<file path="src/rtl/memory_pkg.sv">
// Shared types for the memory models: access FSM states and lane geometry helper.
package memory_pkg;

  typedef enum logic [1:0] {
    IDLE = 2'd0,
    BUSY = 2'd1,
    HOLD = 2'd2
  } state_t;

  typedef struct packed {
    logic [31:0] lanes;
    logic [31:0] lane_bits;
  } lane_info_t;

  function automatic lane_info_t lane_info(input int data_size, input int byte_size);
    lane_info_t li;
    li.lanes     = 32'(data_size / byte_size);
    li.lane_bits = 32'($clog2(data_size / byte_size));
    return li;
  endfunction

endpackage

</file>
<file path="src/rtl/busy_ram_if.sv">
// Request/response bundle between a memory client (master) and busy_ram (slave).
// Handshake: master raises chip_select while busy is low; the request is taken on that
// edge, busy stays high for the access, and chip_select must drop once before the next request.
interface busy_ram_if #(
  parameter int ADDR_SIZE = 8,
  parameter int BYTE_SIZE = 8,
  parameter int DATA_SIZE = 64
);
  logic                           chip_select;
  logic [ADDR_SIZE-1:0]           address;
  logic [DATA_SIZE-1:0]           write_data;
  logic [DATA_SIZE/BYTE_SIZE-1:0] byte_write_enable;
  logic [DATA_SIZE-1:0]           read_data;
  logic                           busy;
  logic                           misaligned;

  modport master (
    output chip_select, address, write_data, byte_write_enable,
    input  read_data, busy, misaligned
  );

  modport slave (
    input  chip_select, address, write_data, byte_write_enable,
    output read_data, busy, misaligned
  );
endinterface

</file>
<file path="src/rtl/busy_counter.sv">
// Loadable down-counter with zero flag; times the busy window of the RAM and ROM models.
module busy_counter #(
  parameter int WIDTH = 4
) (
  input  logic             clock,
  input  logic             reset,
  input  logic             load,
  input  logic             enable,
  input  logic [WIDTH-1:0] load_value,
  output logic [WIDTH-1:0] count,
  output logic             zero
);

  always_ff @(posedge clock) begin
    if (!reset) begin
      count <= '0;
    end else if (load) begin
      count <= load_value;
    end else if (enable && (count != '0)) begin
      count <= count - 1'b1;
    end
  end

  assign zero = (count == '0);

endmodule

</file>
<file path="src/rtl/busy_ram.sv">
// Byte-addressable single-port RAM with a multi-cycle busy handshake and write-at-completion.
// Define BUSY_RAM_MISALIGN_TRAP_EN to trap misaligned accesses instead of aligning them down.
module busy_ram
  import memory_pkg::*;
#(
  parameter int    ADDR_SIZE = 8,
  parameter int    BYTE_SIZE = 8,
  parameter int    DATA_SIZE = 64,
  parameter int    BUSY_TIME = 12,
  parameter string INIT_FILE = ""
) (
  input  logic     clock,
  input  logic     reset,
  busy_ram_if.slave bus,
  output state_t   state
);

  localparam lane_info_t LI        = lane_info(DATA_SIZE, BYTE_SIZE);
  localparam int         LANES     = int'(LI.lanes);
  localparam int         LANE_BITS = int'(LI.lane_bits);
  localparam int         WORD_BITS = ADDR_SIZE - LANE_BITS;
  localparam int         DEPTH     = 1 << WORD_BITS;
  localparam int         CNT_W     = $clog2(BUSY_TIME) + 1;
  localparam logic [CNT_W-1:0]     LOAD_VAL = CNT_W'(BUSY_TIME - 1);
  localparam logic [ADDR_SIZE-1:0] LOW_MASK = ADDR_SIZE'((1 << LANE_BITS) - 1);

  reg [DATA_SIZE-1:0] mem [0:DEPTH-1];

  logic [ADDR_SIZE-1:0] addr_q;
  logic [DATA_SIZE-1:0] wdata_q;
  logic [LANES-1:0]     bwe_q;
  logic                 trap_q;
  logic                 busy_q;
  logic                 misaligned_q;
  logic [DATA_SIZE-1:0] rdata_q;
  logic [DATA_SIZE-1:0] merged;
  logic [WORD_BITS-1:0] word_idx;
  logic [CNT_W-1:0]     count;
  logic                 zero;
  logic                 accept;
  logic                 complete;
  logic                 req_misaligned;

`ifdef BUSY_RAM_MISALIGN_TRAP_EN
  assign req_misaligned = ((bus.address & LOW_MASK) != '0);
`else
  // Low address bits are simply dropped by the word index below.
  assign req_misaligned = 1'b0;
`endif

  assign word_idx = addr_q[ADDR_SIZE-1:LANE_BITS];
  assign accept   = (state == IDLE) && bus.chip_select;
  assign complete = (state == BUSY) && zero;

  busy_counter #(.WIDTH(CNT_W)) u_counter (
    .clock      (clock),
    .reset      (reset),
    .load       (accept),
    .enable     (state == BUSY),
    .load_value (LOAD_VAL),
    .count      (count),
    .zero       (zero)
  );

  always_comb begin
    merged = mem[word_idx];
    for (int i = 0; i < LANES; i++) begin
      if (bwe_q[i]) merged[i*BYTE_SIZE +: BYTE_SIZE] = wdata_q[i*BYTE_SIZE +: BYTE_SIZE];
    end
  end

  // Memory is deliberately outside the reset domain; an aborted access never reaches here.
  always_ff @(posedge clock) begin
    for (int i = 0; i < LANES; i++) begin
      if (reset && complete && !trap_q && bwe_q[i]) begin
        mem[word_idx][i*BYTE_SIZE +: BYTE_SIZE] <= wdata_q[i*BYTE_SIZE +: BYTE_SIZE];
      end
    end
  end

  always_ff @(posedge clock) begin
    if (!reset) begin
      state        <= IDLE;
      busy_q       <= 1'b0;
      rdata_q      <= '0;
      misaligned_q <= 1'b0;
      addr_q       <= '0;
      wdata_q      <= '0;
      bwe_q        <= '0;
      trap_q       <= 1'b0;
    end else begin
      case (state)
        IDLE: begin
          if (bus.chip_select) begin
            addr_q       <= bus.address;
            wdata_q      <= bus.write_data;
            bwe_q        <= bus.byte_write_enable;
            trap_q       <= req_misaligned;
            misaligned_q <= 1'b0;
            busy_q       <= 1'b1;
            state        <= BUSY;
          end
        end
        BUSY: begin
          if (zero) begin
            busy_q <= 1'b0;
            state  <= HOLD;
            if (trap_q) misaligned_q <= 1'b1;
            else        rdata_q      <= merged;
          end
        end
        HOLD: begin
          // A held chip_select must be released before another access can start.
          if (!bus.chip_select) state <= IDLE;
        end
        default: state <= IDLE;
      endcase
    end
  end

  assign bus.busy       = busy_q;
  assign bus.read_data  = rdata_q;
  assign bus.misaligned = misaligned_q;

endmodule
</file>
<file path="src/flat_wrapper.sv">
// flat-port wrapper written by rule: the top's interface ports become plain ports
module busy_ram_flat import memory_pkg::*;
#(
  parameter int    ADDR_SIZE = 8,
  parameter int    BYTE_SIZE = 8,
  parameter int    DATA_SIZE = 64,
  parameter int    BUSY_TIME = 12,
  parameter string INIT_FILE = ""
)
  (clock, reset, state, bus_chip_select, bus_address, bus_write_data, bus_byte_write_enable, bus_read_data, bus_busy, bus_misaligned);
  busy_ram_if #(.ADDR_SIZE(ADDR_SIZE), .BYTE_SIZE(BYTE_SIZE), .DATA_SIZE(DATA_SIZE)) bus_i ();
  input  logic clock;
  input  logic reset;
  output state_t state;
  input wire logic [$bits(bus_i.chip_select)-1:0] bus_chip_select;
  input wire logic [$bits(bus_i.address)-1:0] bus_address;
  input wire logic [$bits(bus_i.write_data)-1:0] bus_write_data;
  input wire logic [$bits(bus_i.byte_write_enable)-1:0] bus_byte_write_enable;
  output wire logic [$bits(bus_i.read_data)-1:0] bus_read_data;
  output wire logic [$bits(bus_i.busy)-1:0] bus_busy;
  output wire logic [$bits(bus_i.misaligned)-1:0] bus_misaligned;
  assign bus_i.chip_select = bus_chip_select;
  assign bus_i.address = bus_address;
  assign bus_i.write_data = bus_write_data;
  assign bus_i.byte_write_enable = bus_byte_write_enable;
  assign bus_read_data = bus_i.read_data;
  assign bus_busy = bus_i.busy;
  assign bus_misaligned = bus_i.misaligned;
  busy_ram #(.ADDR_SIZE(ADDR_SIZE), .BYTE_SIZE(BYTE_SIZE), .DATA_SIZE(DATA_SIZE), .BUSY_TIME(BUSY_TIME), .INIT_FILE(INIT_FILE)) u_core (.clock(clock), .reset(reset), .bus(bus_i), .state(state));
endmodule
</file>
<file path="config.mk">
export PLATFORM = ihp-sg13g2
export DESIGN_NAME = busy_ram_flat
export DESIGN_NICKNAME = d
export VERILOG_FILES = /design/src/rtl/memory_pkg.sv /design/src/rtl/busy_ram_if.sv /design/src/rtl/busy_counter.sv /design/src/rtl/busy_ram.sv /design/src/flat_wrapper.sv
export SDC_FILE = /design/constraint.sdc
export NUM_CORES = 2
export LEC_CHECK = 0
export ABC_AREA = 1
export BUFFER_PORTS_ARGS = -buffer_cell sg13g2_buf_4
export CORE_UTILIZATION = 40
export CTS_BUF_LIST = sg13g2_buf_2 sg13g2_buf_4 sg13g2_buf_8
export CTS_CLUSTER_DIAMETER = 80
export DETAILED_ROUTE_END_ITERATION = 6
export PLACE_DENSITY_LB_ADDON = 0.2
export SLEW_MARGIN = 15
export SYNTH_ARGS = -nofsm -noshare
export SYNTH_HDL_FRONTEND = slang
export SYNTH_SLANG_ARGS = --single-unit
</file>
<file path="constraint.sdc">
create_clock -name clock -period 2.71 [get_ports clock]
set_clock_uncertainty 0.2 [all_clocks]
set_input_delay 0.271 -clock clock [delete_from_list [all_inputs] [get_ports clock]]
set_output_delay 0.271 -clock clock [all_outputs]
set_load 0.005 [all_outputs]
</file>
# Word level (Yosys, flattened, before mapping)
# Memories as Yosys holds them, arrays and structs flattened. A register that Yosys moved wholly into a read port is not among the register bits.
# Index checks and enable logic that the tools add are counted.
[classes]
n_addsub = 1
eq_ne = 5
mux = 27
n_bitwise = 2
n_reduce_logical = 24
[ops]
columns = ["cell", "count"]
rows = [
  ["2-to-1 mux 1 bit", 20],
  ["logical AND 1 bit", 12],
  ["2-to-1 mux 4 bit", 2],
  ["2-to-1 mux 2 bit", 3],
  ["case mux 2 bit (3 select lines)", 1],
  ["AND reduction 3 bit", 2],
  ["zero test 5 bit", 1],
  ["nonzero test 5 bit", 1],
  ["subtractor 5 x 1 -> 5 bit (second input constant)", 1],
  ["!= test 2 bit (second input constant)", 2],
  ["AND reduction 2 bit", 2],
  ["AND reduction 4 bit", 1],
  ["nonzero test 2 bit", 2],
  ["== test 2 x 1 -> 1 bit (second input constant)", 1],
  ["== test 2 bit (second input constant)", 1],
  ["zero test 2 bit", 1],
  ["!= test 2 x 1 -> 1 bit (second input constant)", 1],
  ["inverter 1 bit", 2],
  ["case mux 1 bit (2 select lines)", 1],
  ["OR reduction 2 bit", 1],
  ["zero test 1 bit", 1],
]
[totals]
regBits = 89
ram_bits = 2048
in_bits = 83
output_inout_bits = 68
elab_cells = 68
n_memories = 1
[memory_table]
columns = ["memory", "words", "width", "read_ports", "rd_clocked_by_memory_dff", "write_ports", "line_no", "rtl"]
rows = [
  ["u_core.mem", 32, 64, 1, 1, 1, "busy_ram.sv:27", "reg [DATA_SIZE-1:0] mem [0:DEPTH-1];"],
]

# Logic depth before layout (Yosys ltp)
[depth]
word_depth = 6
mapped_depth = 16

# Hierarchy
# From an unflattened synthesis, not the netlist that was laid out.
[hier_totals]
hier_cells = 12422
hier_area_um2 = 202419.0
[by_module_without_submodules]
columns = ["mod", "n_inst", "cells_per_inst", "area_per_inst_um2", "seq_area_each_um2"]
rows = [
  ["busy_ram", 1, 12372, 201796.7, 107383.4],
  ["busy_counter", 1, 50, 622.3, 244.9],
]

# Worst setup path after synthesis
# No wires, ideal clock.
[synth_timing]
path_kind = "reg-to-reg"
start = "register u_core.u_counter.count[0]"
end = "memory u_core.mem[0][14]"
t_arrival_ns = 1.215
required_ns = 2.384
slack_ns = 1.168
stages_incl_launch_ff = 17
synth_period_minus_slack_ns = 1.542
path_cell_list = "dfrbpq_1 > nor2_2 > nand2_2 > nor2_2 > nand2_2 > nor2b_2 > buf_8 > nand2_2 > buf_8 > nor2_2 > buf_8 > buf_16 > nand2_2 > buf_8 > buf_16 > nand2_1 > o21ai_1"
[synth_via]
elab_chain_len = 6
[synth_lines]
columns = ["element", "line_no", "rtl"]
rows = [
  ["from (decl)", "busy_counter.sv:10", "output logic [WIDTH-1:0] count,"],
  ["from (signal assigned)", "busy_counter.sv:18", "count <= load_value;"],
  ["from (signal assigned)", "busy_counter.sv:20", "count <= count - 1'b1;"],
  ["zero test 5 bit", "busy_counter.sv:24", "assign zero = (count == '0);"],
  ["logical AND 1 bit", "busy_ram.sv:53", "assign complete = (state == BUSY) && zero;"],
  ["logical AND 1 bit (2 in a row)", "busy_ram.sv:75", "if (reset && complete && !trap_q && bwe_q[i]) begin"],
  ["2-to-1 mux 1 bit", "busy_ram.sv:75", ""],
  ["2-to-1 mux 1 bit (implied by the code)", "busy_ram.sv:76", "mem[word_idx][i*BYTE_SIZE +: BYTE_SIZE] <= wdata_q[i*BYTE_SIZE +: BYTE_SIZE];"],
  ["to (decl)", "busy_ram.sv:27", ""],
]
# Every way passes these cells.

# Worst setup path in the final report
[layout_timing]
start = "input port bus_chip_select"
end = "register u_core.wdata_q[9]"
[layout_via]
elab_chain_len = 1
[layout_lines]
columns = ["element", "line_no", "rtl"]
rows = [
  ["from (decl)", "flat_wrapper.sv:15", "input wire logic [$bits(bus_i.chip_select)-1:0] bus_chip_select;"],
  ["AND reduction 2 bit (no source line)", "--", ""],
  ["to (signal assigned)", "busy_ram.sv:96", "wdata_q <= bus.write_data;"],
  ["to (decl)", "busy_ram.sv:30", "logic [DATA_SIZE-1:0] wdata_q;"],
]
# Every way passes these cells.
# A chain may end at the register's enable or synchronous reset.

==> results_dict.tcl <==
set metrics [dict create \
    peakVddDrop_mv 15.6 \
    seq_power_share 0.648 \
    p_switching_mw 12.2 \
    slew_headroom 0.778 \
    rsz0062_at_grt "false" \
    grt_max_degree 17 \
    fillers 31900 \
    clk_pin_slew_worst_paths_ns 0.03 \
    gr-total-overflow 0 \
    regToRegSetupSlack_ns 0.24 \
    core_um2 517000 \
    synthDistinctLibCells 27 \
    num_vias 86000 \
    ctsLongestPathBuffers 4 \
    row_count 190 \
    arrival_ns 2.84 \
    path_class "primary input to flip-flop" \
    setup_violations 0 \
    drc 0 \
    clk_latency_ns 0.54 \
    layout_common_cells "3314 x nand2_1, 2197 x dfrbpq_1, 2197 x tiehi" \
    initial_core_util 0.401 \
    die_width_um 755 \
    wl_mm 451 \
    cp-end-kind "flip-flop" \
    power_frac_comb 0.061 \
    maxCapViolations 0 \
    r2r_end "u_core.mem[22][60]" \
    port_buffers 146 \
    power.density_nw_per_um2 305 \
    die_area_um2 571000 \
    worst_pin_slew_ns 0.556 \
    final_nets 15800 \
    area_growth_pct 8.65 \
    dp_hpwl_mm 347 \
    fin_crit_sh 0.968 \
    synthesis.instances 12500 \
    fin_area_um2 226000 \
    wl_per_cell_um 28.6 \
    drive_gt1_frac 0.0666 \
    die_y_um 755 \
    antenna_found_initial 2 \
    worstPathRequired_ns 2.92 \
    fanout_violations 1 \
    n_tap_cell 0 \
    startpoint "bus_chip_select" \
    antenna_cells 0 \
    vias_per_cell 5.44 \
    place_congestion 0.463 \
    syn_avg_cell_area_um2 16.6 \
    synthesis.area_um2 208000 \
    cts-root-buf "buf_8" \
    p_leak_nw 19100 \
    violations "fanout limit" \
    hold_class "flip-flop to flip-flop" \
    numClockSinks 2197 \
    reg2reg_from "u_core.u_counter.count[0]" \
    placed_cell_area_um2 213000 \
    fin_setup_tns_ns 0 \
    cp_max_fo 8 \
    layout_commonest_cell "nand2_1" \
    first_global_vias 86300 \
    cp-endpoint "u_core.wdata_q[9]" \
    fmax_mhz 381 \
    seq_area_frac_synth 0.518 \
    grt_pass1_wl_mm 652 \
    hold_violations 0 \
    cts_tree "done" \
    period_needed_ns 2.62 \
    io_pins 151 \
    synth_seq_cells 2197 \
    cp-start-kind "primary input" \
    firstDrtPassIters 6 \
    final_max_slew_viol_count 0 \
    htreeDepth 6 \
    switching_share 0.177 \
    intPower_mw 56.6 \
    grtUsageTotal 0.0988 \
    detail-route-antenna-nets 0 \
    drt_iter0_markers 3941 \
    hold_depth 2 \
    status "finished, violations left" \
    ff2ff_path_depth 13 \
    clock_power_share 0.290 \
    ys_warn_count 1 \
    numCtsBuffers 362 \
]
metal layers:
layer,track usage,wire [µm],vias up
Metal1,-,-,46100
Metal2,0.222,226000,38700
Metal3,0.175,215000,1168
Metal4,0.000639,10000,12
Metal5,0,56,-
how the worst min path moves through the flow:
stage                                  start            endpoint
floorplan                  u_core.mem[0][15]   u_core.mem[0][15]
global placement          u_core.mem[22][19]  u_core.mem[22][19]
detailed placement         u_core.mem[5][62]   u_core.mem[5][62]
CTS                       bus_write_data[29]  u_core.wdata_q[29]
global route        bus_byte_write_enable[6]     u_core.bwe_q[6]
finish                     u_core.mem[0][24]   u_core.mem[0][24]
cell usage after synthesis:
| cell | number | share of area |
|---|---|---|
| nand2_2 | 243 | 0.013 |
| nor2b_2 | 1 | 0.000061 |
| buf_16 | 264 | 0.058 |
| inv_4 | 1 | 0.000052 |
| inv_1 | 214 | 0.0056 |
| nand2_1 | 3314 | 0.12 |
| a21oi_1 | 358 | 0.016 |
| tiehi | 1 | 0.000035 |
| dfrbpq_1 | 2197 | 0.52 |
| and3_1 | 1 | 0.000061 |
| buf_2 | 196 | 0.0086 |
| buf_4 | 126 | 0.0088 |
| nor2b_1 | 1543 | 0.067 |
| a21o_1 | 1 | 0.000061 |
| nand3_1 | 66 | 0.0029 |
| nor3_1 | 137 | 0.0060 |
| nand2b_1 | 1 | 0.000044 |
| buf_8 | 293 | 0.033 |
| nor2_1 | 871 | 0.030 |
| tielo | 1 | 0.000035 |
| o21ai_1 | 2189 | 0.096 |
| buf_1 | 343 | 0.012 |
| a22oi_1 | 147 | 0.0077 |
| and2_1 | 2 | 0.000087 |
| a221oi_1 | 1 | 0.000070 |
| nor2_2 | 10 | 0.00052 |
| inv_2 | 7 | 0.00024 |
per-stage QoR:
step	worst slack (ns)	util	instances	hold slack [ns]	total power, mW
after floorplan	1.17	-	14700	0.0640	47.2
final	0.0864	0.436	15800	0.0840	68.7
after CTS	0.183	0.436	15800	0.00388	68.9
after global routing	0.0260	0.436	15800	0.0143	70.7
after global placement	0.127	0.412	15200	0.0743	49.1
after detailed placement	0.175	0.412	15200	0.0785	49.1
timing repair:
item                                    4_1_cts  5_1_grt
setup buffers                                 0        0
hold buffers                                155        2
endpoints found under the setup margin        0       24
hold endpoints to repair                     90        2
gates resized for setup                       0        2
flip-flops by register name, indices dropped and copies added, names as in the netlist:
signal and cells:
u_core.u_counter.count 5, u_core.wdata_q 64, u_core.mem 2048, u_core.bus.busy 1
u_core.bus.read_data 64, u_core.bwe_q 8, u_core.state 2, u_core.addr_q 5
area by class of cell:
cell class	count	area, µm²	area share
repair buffers	1884	17300	0.0766
inverters	222	1230	0.00544
flip-flops and latches	2197	108000	0.477
clock inverters	19	131	0.000579
clock buffers	406	9580	0.0425
tie cells	2198	16000	0.0707
multi-input cells	8885	73800	0.327
power groups by stage:
stage | Combinational (mW) | Clock [mW] | Sequential [mW]
6_report | 4.21 | 20.0 | 44.6
5_1_grt | 4.72 | 21.4 | 44.6
3_3_place_gp | 4.08 | 0 | 45.0
3_5_place_dp | 4.09 | 0 | 45.0
4_1_cts | 4.24 | 20.1 | 44.6
2_1_floorplan | 2.28 | 0 | 45.0
critical path, cell delays in order:
cell           delay [ns]
dlygate4sd3_1        0.36
dlygate4sd3_1        0.39
buf_4                0.12
and3_1               0.14
inv_1                0.31
buf_2                0.31
buf_2                0.18
buf_1                0.17
o21ai_1              0.09
dlygate4sd3_1        0.41
a21oi_1              0.06
cells by family (layout without fill, tap and decap cells):
| family | after synthesis | count (layout) | share of synthesized area |
|---|---|---|---|
| other | 2 | 2198 | 0.0000699 |
| AND/OR/NAND/NOR | 6189 | 6189 | 0.236 |
| buffers and inverters | 1444 | 2531 | 0.126 |
| flip-flops | 2197 | 2197 | 0.518 |
| AO/OA/AOI/OAI | 2696 | 2696 | 0.119 |
Power figures use the tool's default switching activity.
